<file path="src/rtl/rx_ts_pkg.sv">
// rtl/rx_ts_pkg.sv - Training-set symbol constants and shared types for the RX TS decoder
package rx_ts_pkg;

  localparam logic [7:0] COM        = 8'hBC;
  localparam logic [7:0] PAD        = 8'hF7;
  localparam logic [7:0] TS1_ID     = 8'h4A;
  localparam logic [7:0] TS2_ID     = 8'h45;
  localparam logic [7:0] TS1_ID_INV = 8'hB5;
  localparam logic [7:0] TS2_ID_INV = 8'hBA;

  // Key for the consecutive-set compare: type, pad flags, symbols 1-5
  localparam int TS_KEY_W = 43;

  typedef enum logic [1:0] {
    ST_HUNT = 2'd0,
    ST_HDR  = 2'd1,
    ST_ID   = 2'd2
  } rx_state_e;

  typedef enum logic {
    TS_TYPE_TS1 = 1'b0,
    TS_TYPE_TS2 = 1'b1
  } ts_type_e;

endpackage

</file>
<file path="src/rtl/rx_ts_decoder_if.sv">
// rtl/rx_ts_decoder_if.sv - PIPE receive symbol stream into the TS decoder
interface rx_ts_decoder_if;
  logic [7:0] RxData;
  logic       RxDataK;
  logic       RxValid;

  modport master (output RxData, output RxDataK, output RxValid);
  modport slave  (input  RxData, input  RxDataK, input  RxValid);
endinterface

</file>
<file path="src/rtl/ts_consec_counter.sv">
// rtl/ts_consec_counter.sv - Counts consecutive identical good training sets against a stored reference
module ts_consec_counter
  import rx_ts_pkg::*;
(
  input  logic                pclk,
  input  logic                reset_n,
  input  logic                set_done,
  input  logic                set_error,
  input  logic                clear,
  input  logic [TS_KEY_W-1:0] set_key,
  output logic [3:0]          count
);

  logic [TS_KEY_W-1:0] ref_key;
  logic                ref_valid;

  // A clear or error beats a coincident completion and drops the reference
  always_ff @(posedge pclk or negedge reset_n) begin
    if (!reset_n) begin
      count     <= 4'd0;
      ref_key   <= '0;
      ref_valid <= 1'b0;
    end else if (clear || set_error) begin
      count     <= 4'd0;
      ref_valid <= 1'b0;
    end else if (set_done) begin
      if (ref_valid && (set_key == ref_key)) begin
        if (count != 4'd15) count <= count + 4'd1;
      end else begin
        count     <= 4'd1;
        ref_key   <= set_key;
        ref_valid <= 1'b1;
      end
    end
  end

endmodule

</file>
<file path="src/rtl/rx_ts_decoder.sv">
// rtl/rx_ts_decoder.sv - PIPE TS1/TS2 ordered-set decoder with consecutive-set counting
// Optional RX_TS_POLARITY_DETECT_EN accepts inverted TS identifiers and flags polarity_inv.
module rx_ts_decoder
  import rx_ts_pkg::*;
#(
  parameter int CONSEC_TARGET = 8
)(
  input  logic             pclk,
  input  logic             reset_n,
  rx_ts_decoder_if.slave   pipe,
  input  logic             clear_count,
  output logic             ts_valid,
  output logic             ts_type,
  output logic [7:0]       link_num,
  output logic [7:0]       lane_num,
  output logic             link_pad,
  output logic             lane_pad,
  output logic [7:0]       n_fts,
  output logic [7:0]       rate_id,
  output logic [7:0]       train_ctrl,
  output logic [3:0]       consec_count,
  output logic             consec_done,
  output logic             ts_error,
  output logic             polarity_inv
);

  localparam logic [1:0] HUNT = ST_HUNT;
  localparam logic [1:0] HDR  = ST_HDR;
  localparam logic [1:0] ID   = ST_ID;

  logic [1:0] state;
  logic [3:0] sym_idx;
  logic [7:0] link_q, lane_q, nfts_q, rate_q, ctrl_q, id_q;
  logic       link_pad_q, lane_pad_q;
  ts_type_e   type_q;

  logic       is_com, hdr_bad, id_bad, id_ok;
  logic       set_done, set_err;
  ts_type_e   id_type_nxt;
  logic       id_inv_nxt;

  assign is_com = pipe.RxValid && pipe.RxDataK && (pipe.RxData == COM);

  always_comb begin
    id_ok       = 1'b0;
    id_type_nxt = TS_TYPE_TS1;
    id_inv_nxt  = 1'b0;
    if (!pipe.RxDataK) begin
      case (pipe.RxData)
        TS1_ID:     id_ok = 1'b1;
        TS2_ID:     begin id_ok = 1'b1; id_type_nxt = TS_TYPE_TS2; end
`ifdef RX_TS_POLARITY_DETECT_EN
        TS1_ID_INV: begin id_ok = 1'b1; id_inv_nxt = 1'b1; end
        TS2_ID_INV: begin id_ok = 1'b1; id_type_nxt = TS_TYPE_TS2; id_inv_nxt = 1'b1; end
`endif
        default:    id_ok = 1'b0;
      endcase
    end
  end

  // Only link and lane slots may carry PAD; any other K symbol is malformed
  assign hdr_bad = pipe.RxDataK &&
                   !(((sym_idx == 4'd1) || (sym_idx == 4'd2)) && (pipe.RxData == PAD));
  assign id_bad  = (sym_idx == 4'd6) ? !id_ok
                                     : (pipe.RxDataK || (pipe.RxData != id_q));

  assign set_done = pipe.RxValid && (state == ID) && !is_com && !id_bad && (sym_idx == 4'd15);
  assign set_err  = pipe.RxValid &&
                    (((state != HUNT) && is_com) ||
                     ((state == HDR) && hdr_bad) ||
                     ((state == ID)  && id_bad));

  always_ff @(posedge pclk or negedge reset_n) begin
    if (!reset_n) begin
      state      <= HUNT;
      sym_idx    <= 4'd0;
      link_q     <= 8'd0;
      lane_q     <= 8'd0;
      nfts_q     <= 8'd0;
      rate_q     <= 8'd0;
      ctrl_q     <= 8'd0;
      id_q       <= 8'd0;
      link_pad_q <= 1'b0;
      lane_pad_q <= 1'b0;
      type_q     <= TS_TYPE_TS1;
    end else if (pipe.RxValid) begin
      case (state)
        HUNT: begin
          if (is_com) begin
            state   <= HDR;
            sym_idx <= 4'd1;
          end
        end
        HDR: begin
          if (is_com) begin
            sym_idx <= 4'd1;
          end else if (hdr_bad) begin
            state   <= HUNT;
            sym_idx <= 4'd0;
          end else begin
            case (sym_idx)
              4'd1:    begin link_q <= pipe.RxData; link_pad_q <= pipe.RxDataK; end
              4'd2:    begin lane_q <= pipe.RxData; lane_pad_q <= pipe.RxDataK; end
              4'd3:    nfts_q <= pipe.RxData;
              4'd4:    rate_q <= pipe.RxData;
              default: ctrl_q <= pipe.RxData;
            endcase
            if (sym_idx == 4'd5) state <= ID;
            sym_idx <= sym_idx + 4'd1;
          end
        end
        ID: begin
          if (is_com) begin
            state   <= HDR;
            sym_idx <= 4'd1;
          end else if (id_bad || (sym_idx == 4'd15)) begin
            state   <= HUNT;
            sym_idx <= 4'd0;
          end else begin
            if (sym_idx == 4'd6) begin
              id_q   <= pipe.RxData;
              type_q <= id_type_nxt;
            end
            sym_idx <= sym_idx + 4'd1;
          end
        end
        default: begin
          state   <= HUNT;
          sym_idx <= 4'd0;
        end
      endcase
    end
  end

  always_ff @(posedge pclk or negedge reset_n) begin
    if (!reset_n) begin
      ts_valid   <= 1'b0;
      ts_error   <= 1'b0;
      ts_type    <= 1'b0;
      link_num   <= 8'd0;
      lane_num   <= 8'd0;
      link_pad   <= 1'b0;
      lane_pad   <= 1'b0;
      n_fts      <= 8'd0;
      rate_id    <= 8'd0;
      train_ctrl <= 8'd0;
    end else begin
      ts_valid <= set_done;
      ts_error <= set_err;
      if (set_done) begin
        ts_type    <= type_q;
        link_num   <= link_q;
        lane_num   <= lane_q;
        link_pad   <= link_pad_q;
        lane_pad   <= lane_pad_q;
        n_fts      <= nfts_q;
        rate_id    <= rate_q;
        train_ctrl <= ctrl_q;
      end
    end
  end

`ifdef RX_TS_POLARITY_DETECT_EN
  logic inv_q;

  always_ff @(posedge pclk or negedge reset_n) begin
    if (!reset_n) begin
      inv_q        <= 1'b0;
      polarity_inv <= 1'b0;
    end else begin
      if (pipe.RxValid && (state == ID) && !is_com && (sym_idx == 4'd6) && id_ok)
        inv_q <= id_inv_nxt;
      if (set_done)
        polarity_inv <= inv_q;
    end
  end
`else
  assign polarity_inv = 1'b0;
`endif

  ts_consec_counter u_consec (
    .pclk      (pclk),
    .reset_n   (reset_n),
    .set_done  (set_done),
    .set_error (set_err),
    .clear     (clear_count),
    .set_key   ({type_q, link_pad_q, lane_pad_q, link_q, lane_q, nfts_q, rate_q, ctrl_q}),
    .count     (consec_count)
  );

  assign consec_done = ({28'd0, consec_count} >= CONSEC_TARGET[31:0]);

endmodule

</file>
<file path="src/flat_wrapper.sv">
// flat-port wrapper written by rule: the top's interface ports become plain ports
module rx_ts_decoder_flat import rx_ts_pkg::*;
#(
  parameter int CONSEC_TARGET = 8
)
  (pclk, reset_n, clear_count, ts_valid, ts_type, link_num, lane_num, link_pad, lane_pad, n_fts, rate_id, train_ctrl, consec_count, consec_done, ts_error, polarity_inv, pipe_RxData, pipe_RxDataK, pipe_RxValid);
  rx_ts_decoder_if pipe_i ();
  input  logic pclk;
  input  logic reset_n;
  input  logic clear_count;
  output logic ts_valid;
  output logic ts_type;
  output logic [7:0] link_num;
  output logic [7:0] lane_num;
  output logic link_pad;
  output logic lane_pad;
  output logic [7:0] n_fts;
  output logic [7:0] rate_id;
  output logic [7:0] train_ctrl;
  output logic [3:0] consec_count;
  output logic consec_done;
  output logic ts_error;
  output logic polarity_inv;
  input wire logic [$bits(pipe_i.RxData)-1:0] pipe_RxData;
  input wire logic [$bits(pipe_i.RxDataK)-1:0] pipe_RxDataK;
  input wire logic [$bits(pipe_i.RxValid)-1:0] pipe_RxValid;
  assign pipe_i.RxData = pipe_RxData;
  assign pipe_i.RxDataK = pipe_RxDataK;
  assign pipe_i.RxValid = pipe_RxValid;
  rx_ts_decoder #(.CONSEC_TARGET(CONSEC_TARGET)) u_core (.pclk(pclk), .reset_n(reset_n), .pipe(pipe_i), .clear_count(clear_count), .ts_valid(ts_valid), .ts_type(ts_type), .link_num(link_num), .lane_num(lane_num), .link_pad(link_pad), .lane_pad(lane_pad), .n_fts(n_fts), .rate_id(rate_id), .train_ctrl(train_ctrl), .consec_count(consec_count), .consec_done(consec_done), .ts_error(ts_error), .polarity_inv(polarity_inv));
endmodule
</file>
<file path="config.mk">
export PLATFORM = asap7
export DESIGN_NAME = rx_ts_decoder_flat
export DESIGN_NICKNAME = d
export VERILOG_FILES = /design/src/rtl/rx_ts_pkg.sv /design/src/rtl/rx_ts_decoder_if.sv /design/src/rtl/ts_consec_counter.sv /design/src/rtl/rx_ts_decoder.sv /design/src/flat_wrapper.sv
export SDC_FILE = /design/constraint.sdc
export NUM_CORES = 1
export LEC_CHECK = 0
export CORE_AREA = 1 1 15.5 14.2
export CORNER = TC
export DETAILED_ROUTE_END_ITERATION = 10
export DIE_AREA = 0 0 16.5 15.2
export DONT_BUFFER_PORTS = 1
export HOLD_SLACK_MARGIN = 6.0
export PLACE_DENSITY = 0.87
export SETUP_SLACK_MARGIN = 10.0
export SYNTH_ARGS = -nofsm -noshare
export SYNTH_HDL_FRONTEND = slang
export SYNTH_SLANG_ARGS = --single-unit
</file>
<file path="constraint.sdc">
# times in ps, capacitances in fF
create_clock -name pclk -period 460 [get_ports pclk]
set_input_delay 46 -clock pclk [delete_from_list [all_inputs] [get_ports pclk]]
set_output_delay 46 -clock pclk [all_outputs]
set_load 0.5 [all_outputs]
</file>
<file path="asap7_excerpts/config.mk">
# From asap7/config.mk (excerpt)
# A value set with ?= is a default, which the design's own settings replace.
export DONT_USE_CELLS          = *x1p*_ASAP7* *xp*_ASAP7*
export DONT_USE_CELLS          += SDF* ICG*
export PLACE_DENSITY ?= 0.60
export MIN_ROUTING_LAYER       ?= M2
export MIN_CLK_ROUTING_LAYER   ?= M4
export MAX_ROUTING_LAYER       ?= M7
</file>
<file path="asap7_excerpts/tech.lef">
# From asap7/lef/asap7_tech_1x_201209.lef (excerpt)
LAYER M2
  TYPE ROUTING ;
  DIRECTION HORIZONTAL ;
  WIDTH 0.018 ;
  PITCH 0.045 0.036 ;
END M2
LAYER M3
  TYPE ROUTING ;
  DIRECTION VERTICAL ;
  PITCH 0.036 ;
  WIDTH 0.018 ;
END M3
LAYER M4
  TYPE ROUTING ;
  DIRECTION HORIZONTAL ;
  PITCH 0.048 ;
  WIDTH 0.024 ;
END M4
LAYER M5
  TYPE ROUTING ;
  DIRECTION VERTICAL ;
  PITCH 0.048 ;
  WIDTH 0.024 ;
END M5
LAYER M6
  TYPE ROUTING ;
  DIRECTION HORIZONTAL ;
  PITCH 0.064 ;
  WIDTH 0.032 ;
END M6
LAYER M7
  TYPE ROUTING ;
  DIRECTION VERTICAL ;
  PITCH 0.064 ;
  WIDTH 0.032 ;
  TYPE ROUTING ;
  DIRECTION VERTICAL ;
END M7
# From asap7/lef/asap7sc7p5t_28_R_1x_220121a.lef (excerpt)
SITE asap7sc7p5t
  CLASS CORE ;
  SIZE 0.054 BY 0.270 ;
END asap7sc7p5t
</file>
<file path="asap7_excerpts/setRC.tcl">
# From asap7/setRC.tcl (excerpt)
# Resistance in kohm and capacitance in fF, per um of wire. Final timing uses extracted values instead.
set_layer_rc -layer M2 -resistance 4.62311E-02 -capacitance 1.84542E-01
set_layer_rc -layer M3 -resistance 3.63251E-02 -capacitance 1.53955E-01
set_layer_rc -layer M4 -resistance 2.03083E-02 -capacitance 1.89434E-01
set_layer_rc -layer M5 -resistance 1.93005E-02 -capacitance 1.71593E-01
set_layer_rc -layer M6 -resistance 1.18619E-02 -capacitance 1.76146E-01
set_layer_rc -layer M7 -resistance 1.25311E-02 -capacitance 1.47030E-01
set_wire_rc -signal -resistance 3.23151E-02 -capacitance 1.73323E-01
set_wire_rc -clock -resistance 5.13971E-02 -capacitance 1.44549E-01
</file>
<file path="asap7_excerpts/cells.lib">
/* An excerpt, not the whole library; the values are those that the flow read. Cells: for some kinds
   of gate, the type with the most instances after synthesis of run 1. It also covers part of the
   worst setup path after synthesis of run 1. Some of that path's arcs have their delay table, with
   only the index points near the path's slews and loads. Where several tables fit an arc's edges,
   the slowest sets its delay; tables that set no delay on this path are left out. Units and nominal
   conditions, the same in each file, are given once. Everything else is left out. */
/* asap7/lib/NLDM/asap7sc7p5t_AO_RVT_TT_nldm_211120.lib.gz */
library (asap7sc7p5t_AO_RVT_TT_nldm_211120) {
  delay_model : table_lookup;
  capacitive_load_unit (1,ff);
  leakage_power_unit : "1pW";
  time_unit : "1ps";
  voltage_unit : "1V";
  nom_temperature : 25;
  nom_voltage : 0.7;
  operating_conditions (PVT_0P7V_25C) {
    process : 1;
    temperature : 25;
    voltage : 0.7;
  }
  lu_table_template (delay_template_7x7_x1) {
    variable_1 : input_net_transition;
    variable_2 : total_output_net_capacitance;
  }
  cell (AO21x1_ASAP7_75t_R) {
    area : 0.08748;
    leakage_power () {
      value : 121.333;
    }
    pin (Y) {
      direction : output;
      function : "(A1 * A2) + (B)";
    }
    pin (A1) {
      direction : input;
      capacitance : 0.556025;
      rise_capacitance : 0.556025;
      fall_capacitance : 0.547479;
    }
    pin (A2) {
      direction : input;
      capacitance : 0.57002;
      rise_capacitance : 0.57002;
      fall_capacitance : 0.56961;
    }
    pin (B) {
      direction : input;
      capacitance : 0.570737;
      rise_capacitance : 0.56451;
      fall_capacitance : 0.570737;
    }
  }
  cell (AOI211x1_ASAP7_75t_R) {
    area : 0.17496;
    pin (Y) {
      direction : output;
      function : "(!A1 * !B * !C) + (!A2 * !B * !C)";
      timing () {
        related_pin : "C";
        timing_sense : negative_unate;
        timing_type : combinational;
        when : "(!A1 * A2 * !B)";
        cell_rise (delay_template_7x7_x1) {
          index_1 ("10, 20, 40");
          index_2 ("0.72, 1.44, 2.88");
          values ( \
            "13.4373, 17.7843, 26.2581", \
            "16.3941, 20.7176, 29.0592", \
            "20.5905, 26.1883, 35.379" \
          );
        }
      }
    }
    pin (A1) {
      direction : input;
      capacitance : 0.821352;
      rise_capacitance : 0.813361;
      fall_capacitance : 0.821352;
    }
    pin (A2) {
      direction : input;
      capacitance : 0.905058;
      rise_capacitance : 0.889274;
      fall_capacitance : 0.905058;
    }
    pin (B) {
      direction : input;
      capacitance : 0.880672;
      rise_capacitance : 0.866963;
      fall_capacitance : 0.880672;
    }
    pin (C) {
      direction : input;
      capacitance : 0.96419;
      rise_capacitance : 0.96419;
      fall_capacitance : 0.96351;
    }
  }
}
/* asap7/lib/NLDM/asap7sc7p5t_INVBUF_RVT_TT_nldm_220122.lib.gz */
library (asap7sc7p5t_INVBUF_RVT_TT_nldm_211120) {
  lu_table_template (delay_template_7x7_x1) {
    variable_1 : input_net_transition;
    variable_2 : total_output_net_capacitance;
  }
  cell (BUFx2_ASAP7_75t_R) {
    area : 0.0729;
    pin (Y) {
      direction : output;
      function : "A";
      timing () {
        related_pin : "A";
        timing_sense : positive_unate;
        timing_type : combinational;
        cell_fall (delay_template_7x7_x1) {
          index_1 ("20, 40");
          index_2 ("5.76, 11.52");
          values ( \
            "32.0155, 41.7962", \
            "38.7057, 48.4234" \
          );
        }
      }
    }
    pin (A) {
      direction : input;
      capacitance : 0.534279;
      rise_capacitance : 0.534279;
      fall_capacitance : 0.53423;
    }
  }
  cell (INVx1_ASAP7_75t_R) {
    area : 0.04374;
    leakage_power () {
      value : 51.1588;
    }
    pin (Y) {
      direction : output;
      function : "!A";
    }
    pin (A) {
      direction : input;
      capacitance : 0.619928;
      rise_capacitance : 0.619928;
      fall_capacitance : 0.619647;
    }
  }
}
/* asap7/lib/NLDM/asap7sc7p5t_OA_RVT_TT_nldm_211120.lib.gz */
library (asap7sc7p5t_OA_RVT_TT_nldm_211120) {
  lu_table_template (delay_template_7x7_x1) {
    variable_1 : input_net_transition;
    variable_2 : total_output_net_capacitance;
  }
  cell (OA21x2_ASAP7_75t_R) {
    area : 0.10206;
    leakage_power () {
      value : 177.822;
    }
    pin (Y) {
      direction : output;
      function : "(A1 * B) + (A2 * B)";
      timing () {
        related_pin : "B";
        timing_sense : positive_unate;
        timing_type : combinational;
        when : "(A1 * !A2)";
        cell_rise (delay_template_7x7_x1) {
          index_1 ("5, 10, 20");
          index_2 ("1.44, 2.88, 5.76");
          values ( \
            "21.7928, 25.4705, 31.8497", \
            "22.9436, 26.6196, 33.0126", \
            "25.2324, 28.9025, 35.2839" \
          );
        }
      }
    }
    pin (A1) {
      direction : input;
      capacitance : 0.554684;
      rise_capacitance : 0.547145;
      fall_capacitance : 0.554684;
    }
    pin (A2) {
      direction : input;
      capacitance : 0.584891;
      rise_capacitance : 0.583924;
      fall_capacitance : 0.584891;
    }
    pin (B) {
      direction : input;
      capacitance : 0.572654;
      rise_capacitance : 0.572654;
      fall_capacitance : 0.565111;
    }
  }
}
/* asap7/lib/NLDM/asap7sc7p5t_SEQ_RVT_TT_nldm_220123.lib */
library (asap7sc7p5t_SEQ_RVT_TT_nldm_220123) {
  lu_table_template (delay_template_7x7) {
    variable_1 : input_net_transition;
    variable_2 : total_output_net_capacitance;
  }
  cell (DFFASRHQNx1_ASAP7_75t_R) {
    area : 0.37908;
    leakage_power () {
      value : 288.555;
    }
    pin (QN) {
      direction : output;
      function : "IQN";
      timing () {
        related_pin : "CLK";
        timing_sense : non_unate;
        timing_type : rising_edge;
        cell_fall (delay_template_7x7) {
          index_1 ("5, 10");
          index_2 ("1.44, 2.88");
          values ( \
            "58.133, 67.2161", \
            "59.8579, 68.9454" \
          );
        }
      }
    }
    pin (CLK) {
      direction : input;
      capacitance : 0.462899;
      rise_capacitance : 0.462899;
      fall_capacitance : 0.461096;
    }
    pin (D) {
      direction : input;
      capacitance : 0.561679;
      rise_capacitance : 0.561679;
      fall_capacitance : 0.558755;
    }
    pin (RESETN) {
      direction : input;
      capacitance : 0.73979;
      rise_capacitance : 0.73979;
      fall_capacitance : 0.737324;
    }
    pin (SETN) {
      direction : input;
      capacitance : 1.07945;
      rise_capacitance : 1.07724;
      fall_capacitance : 1.07945;
    }
    ff (IQN,IQNN) {
      clear : "!SETN";
      clocked_on : "CLK";
      next_state : "!D";
      preset : "!RESETN";
    }
  }
}
/* asap7/lib/NLDM/asap7sc7p5t_SIMPLE_RVT_TT_nldm_211120.lib.gz */
library (asap7sc7p5t_SIMPLE_RVT_TT_nldm_211120) {
  lu_table_template (delay_template_7x7_x1) {
    variable_1 : input_net_transition;
    variable_2 : total_output_net_capacitance;
  }
  cell (NAND2x1_ASAP7_75t_R) {
    area : 0.08748;
    leakage_power () {
      value : 91.2355;
    }
    pin (Y) {
      direction : output;
      function : "(!A) + (!B)";
    }
    pin (A) {
      direction : input;
      capacitance : 0.990183;
      rise_capacitance : 0.990183;
      fall_capacitance : 0.953971;
    }
    pin (B) {
      direction : input;
      capacitance : 0.990331;
      rise_capacitance : 0.988843;
      fall_capacitance : 0.990331;
    }
  }
  cell (OR4x1_ASAP7_75t_R) {
    area : 0.10206;
    pin (Y) {
      direction : output;
      function : "(A) + (B) + (C) + (D)";
      timing () {
        related_pin : "D";
        timing_sense : positive_unate;
        timing_type : combinational;
        cell_fall (delay_template_7x7_x1) {
          index_1 ("20, 40");
          index_2 ("1.44, 2.88, 5.76");
          values ( \
            "43.6281, 50.2253, 61.2706", \
            "47.0284, 53.5922, 64.6341" \
          );
        }
      }
    }
    pin (A) {
      direction : input;
      capacitance : 0.596175;
      rise_capacitance : 0.596175;
      fall_capacitance : 0.592498;
    }
    pin (B) {
      direction : input;
      capacitance : 0.551855;
      rise_capacitance : 0.541074;
      fall_capacitance : 0.551855;
    }
    pin (C) {
      direction : input;
      capacitance : 0.547777;
      rise_capacitance : 0.537029;
      fall_capacitance : 0.547777;
    }
    pin (D) {
      direction : input;
      capacitance : 0.567232;
      rise_capacitance : 0.554792;
      fall_capacitance : 0.567232;
    }
  }
}
</file>
# Word-level counts from Yosys, hierarchy flattened
# Index checks and enable logic that the tools add are counted.
[word_totals]
ff_bits = 150
inputBits = 13
wordCells = 119
[op_classes]
n_addsub = 2
order_cmp = 1
eq_ne = 22
mux = 25
bitwise = 6
n_reduce_logical = 39
[ops]
columns = ["op", "count"]
rows = [
  ["== test 43 bit", 1],
  ["two-way mux 4 bit", 9],
  ["AND reduction 5 bit", 7],
  ["== test 8 x 7 -> 1 bit, second input constant", 2],
  ["== test 8 bit, second input constant", 2],
  ["logical AND 1 bit", 13],
  ["== test 4 x 3 -> 1 bit, second input constant", 3],
  ["two-way mux 2 bit", 6],
  ["case mux 4 bit (3 select lines)", 1],
  ["!= test 3 x 2 -> 1 bit, second input constant", 3],
  ["adder 4 x 1 -> 4 bit, second input constant", 2],
  ["== test 4 x 2 -> 1 bit, second input constant", 2],
  ["two-way mux 1 bit", 8],
  ["!= test 8 bit", 1],
  ["logical OR 1 bit", 6],
  ["NOT 1 bit", 6],
  ["case mux 2 bit (3 select lines)", 1],
  ["AND reduction 2 bit", 3],
  ["== test 4 x 1 -> 1 bit, second input constant", 1],
  ["== test 4 bit, second input constant", 1],
  ["greater-or-equal comparator 4 bit, second input constant", 1],
  ["logical NOT 1 bit", 4],
  ["!= test 2 bit, second input constant", 2],
  ["!= test 4 bit, second input constant", 1],
  ["other kinds (8)", 9],
]

# Longest topological paths before layout
# Gate-level depths: netlist of run 1.
[logic_depth]
ltp_word = 12
depth_mapped = 10
depth_no_buf = 8

# Modules after synthesis
# A second synthesis of run 1 with hierarchy kept.
[unflattened]
cells_unflattened = 816
area_unflattened_um2 = 117.952
[modules_own_cells]
columns = ["mod", "instances", "cells_each", "area_per_inst_um2"]
rows = [
  ["rx_ts_decoder", 1, 522, 74.664],
  ["ts_consec_counter", 1, 294, 43.288],
]

# Least setup slack after synthesis of run 1
# No wires, ideal clock.
[synth_timing]
path_type = "reg-to-reg"
from = "reg u_core.sym_idx[0]"
to = "reg u_core.u_consec.ref_key[40]"
setup_ps = 18.8
arrival_ps = 327.0
setup_slack_ps = 114.2
path_stages_with_launch = 9
period_less_slack_ps = 345.8
cell_sequence = "DFFASRHQNx1 -> BUFx2 -> OR3x1 -> OR4x1 -> AOI211x1 -> OA31x2 -> BUFx2 -> AO21x1 -> OA21x2"
[synth_between]
elab_chain_cells = 12
elab_cells_between_ends = 20
cone_classes = "eq/ne: 4; mux: 1; bitwise: 1; reduce/logical: 14"
[synth_lines]
columns = ["item", "line_no", "text"]
rows = [
  ["start, declared", "rx_ts_decoder.sv:32", "logic [3:0] sym_idx;"],
  ["start signal, assigned", "rx_ts_decoder.sv:109", "sym_idx <= sym_idx + 4'd1;"],
  ["start signal, assigned", "rx_ts_decoder.sv:124", "sym_idx <= sym_idx + 4'd1;"],
  ["== test 4 x 1 -> 1 bit or == test 4 x 2 -> 1 bit (tied branches)", "rx_ts_decoder.sv:63", "!(((sym_idx == 4'd1) || (sym_idx == 4'd2)) && (pipe.RxData == PAD));"],
  ["logical OR 1 bit", "rx_ts_decoder.sv:63", ""],
  ["logical AND 1 bit", "rx_ts_decoder.sv:63", ""],
  ["logical NOT 1 bit", "rx_ts_decoder.sv:63", ""],
  ["logical AND 1 bit", "rx_ts_decoder.sv:62", "assign hdr_bad = pipe.RxDataK &&"],
  ["logical AND 1 bit", "rx_ts_decoder.sv:70", "((state == HDR) && hdr_bad) ||"],
  ["logical OR 1 bit", "rx_ts_decoder.sv:69", "(((state != HUNT) && is_com) ||"],
  ["logical OR 1 bit", "rx_ts_decoder.sv:70", ""],
  ["logical AND 1 bit", "rx_ts_decoder.sv:68", "assign set_err = pipe.RxValid &&"],
  ["logical OR 1 bit", "ts_consec_counter.sv:23", "end else if (clear || set_error) begin"],
  ["NOT 1 bit (no source line)", "n/a", ""],
  ["AND reduction 3 bit (no source line) *", "n/a", ""],
  ["end signal, assigned", "ts_consec_counter.sv:31", "ref_key <= set_key;"],
  ["end, declared", "ts_consec_counter.sv:14", "logic [TS_KEY_W-1:0] ref_key;"],
]
# Mark *: on every way between the ends. The rest lies on a longest branch, timed or not.
# A chain may end at the register's enable or synchronous reset.

# Worst setup path after layout of run 1
[layout_timing]
from = "reg u_core.sym_idx[0]"
to = "reg u_core.rate_q[7]"
[layout_between]
elab_chain_cells = 7
elab_cells_between_ends = 9
cone_classes = "eq/ne: 3; bitwise: 1; reduce/logical: 5"
[layout_lines]
columns = ["item", "line_no", "text"]
rows = [
  ["== test 4 x 1 -> 1 bit or == test 4 x 2 -> 1 bit (tied branches)", "rx_ts_decoder.sv:63", ""],
  ["logical OR 1 bit", "rx_ts_decoder.sv:63", ""],
  ["logical AND 1 bit", "rx_ts_decoder.sv:63", ""],
  ["logical NOT 1 bit", "rx_ts_decoder.sv:63", ""],
  ["logical AND 1 bit", "rx_ts_decoder.sv:62", ""],
  ["NOT 1 bit (no source line)", "n/a", ""],
  ["AND reduction 5 bit (no source line) *", "n/a", ""],
  ["end signal, assigned", "rx_ts_decoder.sv:105", "4'd4: rate_q <= pipe.RxData;"],
  ["end, declared", "rx_ts_decoder.sv:33", "logic [7:0] link_q, lane_q, nfts_q, rate_q, ctrl_q, id_q;"],
]
# Marks and branches as above.

# Use of the excerpt's cells after synthesis of run 1
[synth_cells_by_type]
columns = ["cell_type", "count", "area_um2"]
rows = [
  ["DFFASRHQNx1", 150, 56.862],
  ["INVx1", 133, 5.817],
  ["OA21x2", 104, 10.614],
  ["AO21x1", 57, 4.986],
  ["NAND2x1", 48, 4.199],
  ["BUFx2", 22, 1.604],
  ["OR4x1", 17, 1.735],
  ["AOI211x1", 2, 0.350],
  ["types not in the excerpt (28)", 217, 24.699],
  ["all cells", 750, 110.866],
]

# Cell delays on the worst setup path before layout of run 1
# No wires, ideal clock.
[synth_path_start]
path_type = "reg-to-reg"
launch_clock_arrival_ps = 0.0
[synth_arcs]
columns = ["cell_type", "pins", "edges", "input_transition_ps", "load_fF", "cell_delay_ps"]
rows = [
  ["DFFASRHQNx1", "CLK->QN", "rise->fall", 0.0, 2.05, 60.3],
  ["BUFx2", "A->Y", "fall->fall", 32.2, 8.17, 40.2],
  ["OR3x1", "A->Y", "fall->fall", 31.8, 2.75, 42.0],
  ["OR4x1", "D->Y", "fall->fall", 25.6, 1.48, 44.8],
  ["AOI211x1", "C->Y", "fall->rise", 19.5, 1.04, 18.2],
  ["OA31x2", "B1->Y", "rise->rise", 24.6, 5.89, 43.7],
  ["BUFx2", "A->Y", "rise->rise", 32.3, 5.70, 34.8],
  ["AO21x1", "A2->Y", "rise->rise", 29.0, 0.57, 22.3],
  ["OA21x2", "B->Y", "rise->rise", 10.3, 0.56, 20.8],
]
[synth_path_end]
arrival_ps = 327.0
required_ps = 441.2
setup_slack_ps = 114.2

==> metrics.yaml, run 1 <==
run_status:
  status: "finished, final reports clean"
detailed_routing:
  wl_m2_um: 701
  firstDrtPassIters: 4
  initialDrtViolationCount: 352
  wl_per_cell_um: 2.16
  num_vias: 7499
  dr_wl_m4_um: 388
  wl_mm: 2.22
  drc: 0
  dr_wl_m3_mm: 1.07
  avgViaCountPerCell: 7.29
  antenna_left: 0
logic_synthesis:
  ys_async_sr_fraction: 1.00
  ys_warn_count: 1
  avgSynthCellArea_um2: 0.148
  synth_common_cells: "DFFASRHQNx1, INVx1, OA21x2, AO21x1, NAND2x1"
  synth_area_leaders: "DFFASRHQNx1, OA21x2, INVx1"
  synth_ff_type: "DFFASRHQNx1"
  synthDistinctLibCells: 36
  synth_top_area_share: 0.513
  ys_ff_latch: 150
  synth_top_cell_by_area: "DFFASRHQNx1"
  syn_inst: 750
  seq_area_frac_synth: 0.513
  yosysMostFrequentCell: "DFFASRHQNx1"
  synth_area_um2: 111
worst_hold_path:
  hold_path.startpoint: "pipe_RxValid"
  hold-path-cell-count: 3
  worstHoldPathType: "in2reg"
  min_to: "u_core.sym_idx[3]"
final_layout:
  drive_above_1_share: 0.269
  nFillCells: 879
  diodes: 0
  area_delta_synth_final_pct: 13.0
  nets: 932
sta:
  post-route-period-util: 0.920
  rsz0062_at_grt: "false"
  skew_ps: 7.10
  hold_viol_final: 0
  worstMarginPinSlew_ps: 268
  fmax_mhz: 2360
  maxSlewViolCount: 0
  finalCriticalPeriod_ps: 423
  setup_tns_ps: 0
  whs_ps: 10.5
  setup-violations-final: 0
  slew_headroom: 0.163
cts:
  postCtsSetupRepairBufs: 0
  clockBufferDepth: 2
  postCtsHoldBufs: 30
  cts_tree: "done"
  cts.clk_slew.worst_paths_ps: 16
  clockRootBuffer: "BUFx4"
  cts.sinks: 150
  cts_max_level: 4
  cts_buffers: 17
  clk_latency_ps: 86
critical_path:
  worstRegToRegCells: 9
  critical_path_arrival_ps: 490
  r2r_end: "u_core.rate_q[7]"
  r2r_slack_ps: 37
  start_kind: "flip-flop"
  r2r-start: "u_core.sym_idx[0]"
  worstSetupPathType: "reg2reg"
  critical_path.max_fanout: 16
  critPathCaptureType: "flip-flop"
  cp.required_ps: 526
power_and_ir_drop:
  power.density_nw_per_um2: 7430
  p_leak_uw: 0.0940
  power.ir.vdd_worst_v: 0.00268
die:
  die_h_um: 15.2
  ios: 64
  coreArea_um2: 188
  fp.dieArea_um2: 251
  fp.dieW_um: 16.5
  placementRows: 48
  initial_core_util: 0.591
grt:
  overflow: 0
  grt_pass1_vias: 6470
  grt.total_usage: 0.111
  grt_start_max_net_pins: 151
  grt_pass1_wl_mm: 3.47
flow_run:
  max-cap-violations: 0
place:
  place.detailed.hpwl_mm: 1.50
  portBuffers: 0
  gp_congestion: 0.571
power by group:
| group | internal [uW] | switching [uW] |
|---|---|---|
| registers | 323 | 42.0 |
| logic | 96.3 | 117 |
| clock network | 198 | 155 |
registers in the layout, indices dropped and copies added (netlist names), 2 cells and up:
register	cells
u_core.u_consec.ref_key	43
u_core.ctrl_q	8
u_core.id_q	8
u_core.lane_num	8
u_core.lane_q	8
u_core.link_num	8
u_core.link_q	8
u_core.n_fts	8
u_core.nfts_q	8
u_core.rate_id	8
u_core.rate_q	8
u_core.train_ctrl	8
u_core.sym_idx	4
u_core.u_consec.count	4
u_core.state	2
area by class of cell:
class	instances	area [um2]	area share
Clock buffer	23	4.27	0.0341
Clock inverter	9	0.991	0.00792
Inverter	134	5.88	0.0469
Multi-Input combinational cell	424	44.6	0.356
Sequential cell	150	56.9	0.454
Tap cell	96	2.80	0.0224
Tie cell	151	6.60	0.0527
Timing Repair Buffer	41	3.25	0.0260
critical path, cell delays in order (launching register included):
cell,delay (ps)
DFFASRHQNx1,83
BUFx3,38
XOR2x2,35
AND2x2,22
AO21x1,27
NAND2x1,18
OR5x1,102
NAND2x1,28
OA21x2,26
BUFx2,19
metrics by stage:
| step | util | cells | instance area, um2 | power, uW | setup slack [ps] |
|---|---|---|---|---|---|
| after detailed placement | 0.626 | 962 | 117 | 562 | 53.8 |
| after global placement | 0.626 | 962 | 117 | 560 | 62.8 |
| after global routing | 0.668 | 1028 | 125 | 956 | 26.2 |
| after floorplan | - | 899 | 117 | 545 | 114 |
| final | 0.668 | 1028 | 125 | 931 | 36.7 |
| after CTS | 0.666 | 1024 | 125 | 928 | 42.1 |
logic make-up (layout without fill, tap and decap cells):
kind of cell	Yosys count	count (layout)	share of synthesized area
simple gates	169	169	0.144
flops	150	150	0.513
compound gates	234	234	0.228
other cells	2	151	0.000789
xor+xnor	21	21	0.0304
buf+inv	174	207	0.0843
worst max-delay path by stage:
stage | depth (start not counted) | to | start | slack [ps]
floorplan | 8 | u_core.u_consec.ref_key[40] | u_core.sym_idx[0] | 114
finish | 9 | u_core.rate_q[7] | u_core.sym_idx[0] | 37
global route | 9 | u_core.rate_q[7] | u_core.sym_idx[0] | 26
global placement | 8 | u_core.u_consec.ref_key[23] | u_core.sym_idx[1] | 63
detailed placement | 8 | u_core.u_consec.ref_key[36] | u_core.sym_idx[1] | 54
CTS | 9 | u_core.rate_q[7] | u_core.sym_idx[0] | 42
per-layer routing:
metal / global-route usage / up-vias / share of wire
M1: - / 2652 / -
M4: 0.0365 / 62 / 0.18
M7: 0 / - / 0
M6: 0 / 0 / 0
M3: 0.214 / 724 / 0.48
M5: 0.0243 / 2 / 0.026
M2: 0.272 / 4059 / 0.32
cell usage in the layout, fill, tap and decap left out, types with 2 or more instances in the layout:
| master | Yosys | final |
|---|---|---|
| AND5x2 | 2 | 2 |
| AO211x2 | 2 | 2 |
| OR5x1 | 4 | 4 |
| INVx3 | 0 | 3 |
| BUFx3 | 13 | 6 |
| BUFx2 | 22 | 35 |
| AO221x1 | 6 | 6 |
| NAND2x1 | 48 | 48 |
| DFFASRHQNx1 | 150 | 150 |
| OAI21x1 | 11 | 11 |
| XOR2x2 | 20 | 20 |
| AND4x1 | 7 | 7 |
| OA211x2 | 4 | 4 |
| OR2x2 | 35 | 35 |
| AO21x1 | 57 | 57 |
| BUFx8 | 0 | 3 |
| OR3x1 | 8 | 8 |
| BUFx10 | 0 | 18 |
| INVx1 | 133 | 133 |
| NOR2x1 | 24 | 24 |
| AOI211x1 | 2 | 2 |
| AO22x1 | 28 | 28 |
| INVx4 | 0 | 4 |
| OR4x1 | 17 | 17 |
| AND2x2 | 4 | 4 |
| AND3x1 | 16 | 16 |
| NAND3x1 | 2 | 2 |
| AOI21x1 | 16 | 16 |
| OA21x2 | 104 | 104 |
| TIEHIx1 | 1 | 150 |
Note: power is estimated with default switching activity, not from simulation.
==> run 2: changes to the inputs <==
--- a/config.mk
+++ b/config.mk
@@ -5,14 +5,16 @@
 export SDC_FILE = /design/constraint.sdc
 export NUM_CORES = 1
 export LEC_CHECK = 0
-export CORE_AREA = 1 1 15.5 14.2
+export CORE_AREA = 1 1 15.9 14.7
 export CORNER = TC
 export DETAILED_ROUTE_END_ITERATION = 10
-export DIE_AREA = 0 0 16.5 15.2
+export DIE_AREA = 0 0 16.9 15.7
 export DONT_BUFFER_PORTS = 1
 export HOLD_SLACK_MARGIN = 6.0
 export PLACE_DENSITY = 0.87
 export SETUP_SLACK_MARGIN = 10.0
 export SYNTH_ARGS = -nofsm -noshare
 export SYNTH_HDL_FRONTEND = slang
+export SYNTH_HIERARCHICAL = 1
+export SYNTH_MINIMUM_KEEP_SIZE = 0
 export SYNTH_SLANG_ARGS = --single-unit
==> run 2 against run 1 <==
Net effect: register-to-register slack got worse by 4 ps; clock-buffer cell count rose by 4; clock power barely moved; hold slack improved by 0.11 ps; setup slack got worse by 4.5 ps; critical path depth fell by 1; total power fell by 20%; wire length rose by 10%; global-route usage rose by 0.23 points; non-clock buffer count rose by 9; via count rose by 7.8%.
==> metrics.yaml, run 2 <==
detailed_routing:
  antenna_left: 0  # unchanged
  firstDrtPassIters: 4  # unchanged
  initialDrtViolationCount: 239  # -32%
  drc: 0  # unchanged
  avgViaCountPerCell: 7.42  # +1.7%
  wl_per_cell_um: 2.24  # +3.9%
  num_vias: 8083  # +7.8%
  wl_mm: 2.44  # +10%
critical_path:
  start_kind: "flip-flop"
  crit_start: "u_core/sym_idx[2]"
  slowest_stage: "DFFASRHQNx1"
  critical_path.max_fanout: 48  # +32
  critical_path_arrival_ps: 504  # +15 ps
  cp.required_ps: 537  # +10 ps
  r2r-start: "u_core/sym_idx[2]"
  critPathCaptureType: "flip-flop"
  worstSetupPathType: "reg2reg"
  cp_top_family: "simple AND/OR/NAND/NOR gates"
  slowest_delay_ps: 79  # -23 ps
  path_buf_inv: 3  # +1
  cp_cell_sequence: "INVx1, AND2x2, AND3x1, AO211x2, BUFx3, NOR2x2, BUFx6f, OA21x2"
cts:
  clockBufferDepth: 2  # unchanged
  cts_max_level: 4  # unchanged
  cts.sinks: 150  # unchanged
  cts_tree: "done"
  cts.clk_slew.worst_paths_ps: 15  # about the same
  clk_latency_ps: 85  # about the same
  clockRootBuffer: "BUFx4"
  cts_buffers: 17  # unchanged
power_and_ir_drop:
  p_sw_uw: 204  # -35%
  power.share.clock: 0.472  # +0.094
  internal_power_uw: 543  # -12%
  power.density_nw_per_um2: 5730  # -23%
  p_seq_frac: 0.421  # +0.028
  p_leak_uw: 0.100  # +6.9%
  swShare: 0.273  # -0.0638
  power.ir.vdd_worst_v: 0.00246  # -8.3%
  comb_power_share: 0.107  # -0.122
logic_synthesis:
  ys_warn_count: 34  # +33
  synth_ff_type: "DFFASRHQNx1"
  synth_area_leaders: "DFFASRHQNx1, OA21x2, AOI22x1"
  synth_top_area_share: 0.482  # -0.0308
  synthDistinctLibCells: 39  # +8.3%
  avgSynthCellArea_um2: 0.145  # -2.2%
  synth_top_cell_by_area: "DFFASRHQNx1"
  syn_inst: 816  # +8.8%
  yosysMostFrequentCell: "INVx1"
  seq_area_frac_synth: 0.482  # -0.0308
  synth_common_cells: "INVx1, DFFASRHQNx1, OA21x2, AND3x1"
  synth_area_um2: 118  # +6.4%
  ys_async_sr_fraction: 1.00  # unchanged
  ys_ff_latch: 150  # unchanged
die:
  initial_core_util: 0.588  # -0.00274
  fp.dieW_um: 16.9  # +2.4%
  die_h_um: 15.7  # +3.3%
  fp.dieArea_um2: 265  # +5.8%
  ios: 64  # unchanged
  placementRows: 50  # +4.2%
  coreArea_um2: 200  # +6.9%
place:
  gp_congestion: 0.578  # +1.3%
  place.detailed.hpwl_mm: 1.67  # +11%
  dp_cells: 1020  # +6.0%
  portBuffers: 0  # unchanged
grt:
  grt_pass1_wl_mm: 3.77  # +8.4%
  grt_start_max_net_pins: 151  # unchanged
  overflow: 0  # unchanged
  grt_pass1_vias: 7084  # +9.5%
  grt.total_usage: 0.113  # +0.00225
final_layout:
  drive_above_1_share: 0.220  # -0.0491
  diodes: 0  # unchanged
  nets: 990  # +6.2%
  stdcell_count: 1090  # +6.0%
  area_delta_synth_final_pct: 10.6
  fin_util: 0.651  # -0.0171
  largest_register_ffs: 43  # unchanged
  multi_input_area_um2: 47.4  # +6.4%
  top_register: "u_core/u_consec/ref_key"
  nFillCells: 943  # +7.3%
  seq_area_um2: 56.9  # unchanged
  layout_common_cells: "INVx1, DFFASRHQNx1, TIEHIx1, OA21x2, AND3x1"
  final_common_cell: "INVx1"
sta:
  maxSlewViolCount: 0  # unchanged
  rsz0062_at_grt: "false"
  fmax_mhz: 2340  # -1.0%
  skew_ps: 5.59  # -1.51 ps
  setup_tns_ps: 0  # unchanged
  finalCriticalPeriod_ps: 428  # +4.47 ps
  slew_headroom: 0.454  # +0.290
  worstMarginPinSlew_ps: 175  # -92.9 ps
  setup-violations-final: 0  # unchanged
  post-route-period-util: 0.930  # +0.00972
  hold_viol_final: 0  # unchanged
run_status:
  status: "finished, final reports clean"
worst_hold_path:
  worstHoldPathType: "in2reg"
  hold_path.startpoint: "clear_count"
flow_run:
  max-cap-violations: 0  # unchanged
-- run 2: changes by cell type in the layout (fill, tap and decap cells not counted), sizes merged, moves of 8 or more --
cell / previous run / this run
AO22: 28 / 0
AOI21: 16 / 4
OR2: 35 / 5
AND3: 17 / 62
BUF: 64 / 77
AO21: 58 / 30
OA211: 4 / 12
XOR2: 20 / 9
AOI22: 1 / 51
XNOR2: 1 / 10
OR3: 8 / 49
INV: 142 / 165
OA21: 104 / 81
-- run 2: power groups by stage --
| stage | clock, uW | combinational [uW] | sequential, uW |
|---|---|---|---|
| after floorplan | 0 | 60.1 | 320 |
| final | 353 | 79.9 | 314 |
| after global placement | 0 | 60.6 | 321 |
| after CTS | 352 | 77.5 | 315 |
| after detailed placement | 0 | 61.5 | 321 |
| after global routing | 365 | 84.4 | 315 |
-- run 2: layout make-up --
| type | count | area share |
|---|---|---|
| flip-flops and latches | 150 | 0.436 |
| multi-input cells | 447 | 0.364 |
| inverters | 160 | 0.0537 |
| tie cells | 151 | 0.0506 |
| clock buffers | 27 | 0.0352 |
| repair buffers | 50 | 0.0351 |
| well taps | 100 | 0.0224 |
| clock inverters | 5 | 0.00335 |
-- run 2: final timing paths --
kind / end / slack [ps] / cells after the start
max in group asynchronous: u_core/train_ctrl[4] / 334 / 5
max reg2reg: u_core/n_fts[5] / 32 / 8
max: u_core/n_fts[5] / 32 / 8
min in group asynchronous: u_core/n_fts[3] / 15 / 4
min reg2reg: u_core/u_consec/ref_key[38] / 59 / 1
min: u_core/u_consec/count[0] / 11 / 4
-- run 2: cell families (layout without fill, tap and decap cells) --
group | count (synthesis) | in the layout | share of synthesized area
other cells | 3 | 151 | 0.00111
xor+xnor | 19 | 19 | 0.0263
simple gates | 226 | 226 | 0.174
compound gates | 202 | 202 | 0.202
flops | 150 | 150 | 0.482
buf+inv | 216 | 242 | 0.115
-- run 2: repair_timing --
item | CTS | global route
setup buffers | 0 | 0
endpoints found under the setup margin | 0 | 0
hold endpoints to repair | 201 | 51
hold buffers | 35 | 2
-- run 2: metal layers --
metal	track usage	wire length (um)
M2	0.264	787
M3	0.230	1240
M5	0.0260	59
M6	0	0
M4	0.0336	352
M7	0	0
-- run 2: worst min-delay path: stages --
cell and delay, ps:
BUFx2 14, OR2x2 21, AO21x1 16, NOR2x1 10
-- run 2: stage by stage --
| step | total power (uW) | setup slack (ps) | area (um2) | hold WS, ps |
|---|---|---|---|---|
| 6_report | 747 | 32.3 | 130 | 10.6 |
| 5_1_grt | 763 | 12.8 | 130 | 6.38 |
| 4_1_cts | 744 | 32.9 | 130 | 7.26 |
| 3_5_place_dp | 383 | 39.6 | 122 | 29.3 |
| 3_3_place_gp | 382 | 44.0 | 122 | 30.6 |
| 2_1_floorplan | 380 | 47.6 | 124 | 24.8 |
==> run 3: changes to the inputs <==
--- a/config.mk
+++ b/config.mk
@@ -5,13 +5,13 @@
 export SDC_FILE = /design/constraint.sdc
 export NUM_CORES = 1
 export LEC_CHECK = 0
-export CORE_AREA = 1 1 15.9 14.7
+export CORE_AREA = 1 1 16.1 14.8
 export CORNER = TC
 export DETAILED_ROUTE_END_ITERATION = 10
-export DIE_AREA = 0 0 16.9 15.7
+export DIE_AREA = 0 0 17.1 15.8
 export DONT_BUFFER_PORTS = 1
 export HOLD_SLACK_MARGIN = 6.0
-export PLACE_DENSITY = 0.87
+export PLACE_DENSITY = 0.86
 export SETUP_SLACK_MARGIN = 10.0
 export SYNTH_ARGS = -nofsm -noshare
 export SYNTH_HDL_FRONTEND = slang
==> run 3 against run 2 <==
Net effect: utilization decreased by 0.94 points; critical path depth is 2 higher; cell count is essentially flat; hold slack got worse by 1.1 ps; clock power grew 7.6%; sequential share of layout area about the same; register-to-register slack gained 3 ps; clock skew grew 1.1 ps; global-route usage is 0.22 points lower; wire length increased by 0.41%; non-clock buffer count unchanged.
==> metrics.yaml, run 3 (synthesis results as in run 2) <==
run_status:
  status: "finished, final reports clean"
cts:
  postCtsSetupRepairBufs: 0  # unchanged
  cts_max_level: 4  # unchanged
  clockBufferDepth: 2  # unchanged
  clk_latency_ps: 86  # about the same
  cts_buffers: 17  # unchanged
  cts.sinks: 150  # unchanged
  cts_tree: "done"
  cts.clk_slew.worst_paths_ps: 16  # about the same
  postCtsHoldBufs: 35  # unchanged
  clockRootBuffer: "BUFx4"
place:
  gp_congestion: 0.573  # -0.86%
  place.detailed.hpwl_mm: 1.65  # -1.3%
  placed_cell_area_um2: 122  # about the same
  portBuffers: 0  # unchanged
flow_run:
  max-cap-violations: 0  # unchanged
sta:
  worstMarginPinSlew_ps: 266  # +91.4 ps
  fmax_mhz: 2350  # +0.62%
  finalCriticalPeriod_ps: 425  # -2.64 ps
  slew_headroom: 0.168  # -0.286
  hold_viol_final: 0  # unchanged
  rsz0062_at_grt: "false"
  skew_ps: 6.72  # +1.13 ps
  setup-violations-final: 0  # unchanged
  maxSlewViolCount: 0  # unchanged
  setup_tns_ps: 0  # unchanged
  whs_ps: 9.46  # -1.13 ps
  post-route-period-util: 0.924  # -0.00574
final_layout:
  fin_area_um2: 130  # about the same
  final_common_cell: "INVx1"
  fin_util: 0.641  # -0.00940
  diodes: 0  # unchanged
  layout_common_cells: "INVx1, DFFASRHQNx1, TIEHIx1, OA21x2, AND3x1"
  nets: 990  # unchanged
  largest_register_ffs: 43  # unchanged
  drive_above_1_share: 0.219  # -0.000788
  top_register: "u_core/u_consec/ref_key"
  area_delta_synth_final_pct: 10.6  # about the same
die:
  fp.dieW_um: 17.1  # +1.2%
  fp.dieArea_um2: 270  # +1.8%
  ios: 64  # unchanged
  placementRows: 50  # unchanged
  initial_core_util: 0.580  # -0.00844
  die_h_um: 15.8  # +0.64%
  coreArea_um2: 203  # +1.5%
detailed_routing:
  antenna_left: 0  # unchanged
  avgViaCountPerCell: 7.54  # +1.7%
  drc: 0  # unchanged
  wl_mm: 2.45  # +0.41%
  initialDrtViolationCount: 309  # +29%
  wl_per_cell_um: 2.25  # +0.50%
  firstDrtPassIters: 4  # unchanged
  num_vias: 8213  # +1.6%
grt:
  grt.total_usage: 0.111  # -0.00221
  grt_pass1_vias: 7135  # +0.72%
  overflow: 0  # unchanged
  grt_start_max_net_pins: 151  # unchanged
  grt_pass1_wl_mm: 3.81  # +1.1%
critical_path:
  slowest_delay_ps: 86  # +7 ps
  critPathCaptureType: "flip-flop"
  critical_path.max_fanout: 43  # -10%
  cp_cell_sequence: "BUFx3, OR3x1, NOR2x1, INVx1, OR3x1, NOR2x1, INVx1, AO211x2, BUFx6f, AOI22x1"
  slowest_stage: "DFFASRHQNx1"
  start_kind: "flip-flop"
  critical_path_arrival_ps: 484  # -20 ps
  cp.required_ps: 519  # -18 ps
  path_buf_inv: 4  # +1
  cp.depth: 10  # +2
  worstSetupPathType: "reg2reg"
  worstRegToRegCells: 10  # +2
  cp_top_family: "buffers and inverters"
power_and_ir_drop:
  power.density_nw_per_um2: 5930  # +3.5%
  p_total_uw: 773  # +3.5%
  power.ir.vdd_worst_v: 0.00320  # +31%
  p_leak_uw: 0.100  # about the same
worst_hold_path:
  worstHoldPathType: "in2async"
run 3: changes by cell type in the layout (fill, tap and decap cells not counted), sizes merged:
cell / previous run / this run
INV: 165 / 164
run 3: path summary, 6_finish.rpt:
path                                              from                     endpoint  slack [ps]
hold reg to reg            u_core/u_consec/ref_key[17]  u_core/u_consec/ref_key[17]          58
max in group asynchronous                      reset_n              u_core/state[1]         358
min in group pclk                          clear_count     u_core/u_consec/count[0]          11
setup / recovery                     u_core/sym_idx[1]  u_core/u_consec/ref_key[40]          35
hold / removal                                 reset_n           u_core/lane_num[1]           9
setup reg to reg                     u_core/sym_idx[1]  u_core/u_consec/ref_key[40]          35
run 3: report_power, final:
group,switching [uW],internal [uW]
clock,149,231
sequential,6.99,307
combinational,47.4,31.1
run 3: layout make-up:
class / instances / area, um2
fillers: 965 / 73.0
multi-input cells: 447 / 47.4
flip-flops and latches: 150 / 56.9
inverters: 160 / 7.00
clock buffers: 27 / 5.16
repair buffers: 50 / 4.11
well taps: 100 / 2.92
tie cells: 151 / 6.60
clock inverters: 4 / 0.321
run 3: per-layer routing:
layer | global-route usage | up-vias | wire length (um)
M7 | 0 | - | 0
M6 | 0 | 0 | 0
M5 | 0.0192 | 0 | 41
M4 | 0.0364 | 53 | 341
M3 | 0.225 | 755 | 1240
M2 | 0.262 | 4531 | 831
M1 | - | 2874 | -
run 3: through the flow:
step / std cells / setup WS, ps
finish: 1089 / 34.9
detailed placement: 1021 / 48.9
global route: 1089 / 24.7
CTS: 1087 / 40.8
global placement: 1021 / 52.6
floorplan: 964 / 47.6
run 3: worst register-to-register path: cells and delay by family, from the launching register on:
kind | cells | stage delay (ps)
AND/OR/NAND/NOR | 4 | 113
buffers and inverters | 4 | 125
AO/OA/AOI/OAI | 2 | 74
flip-flops | 1 | 86
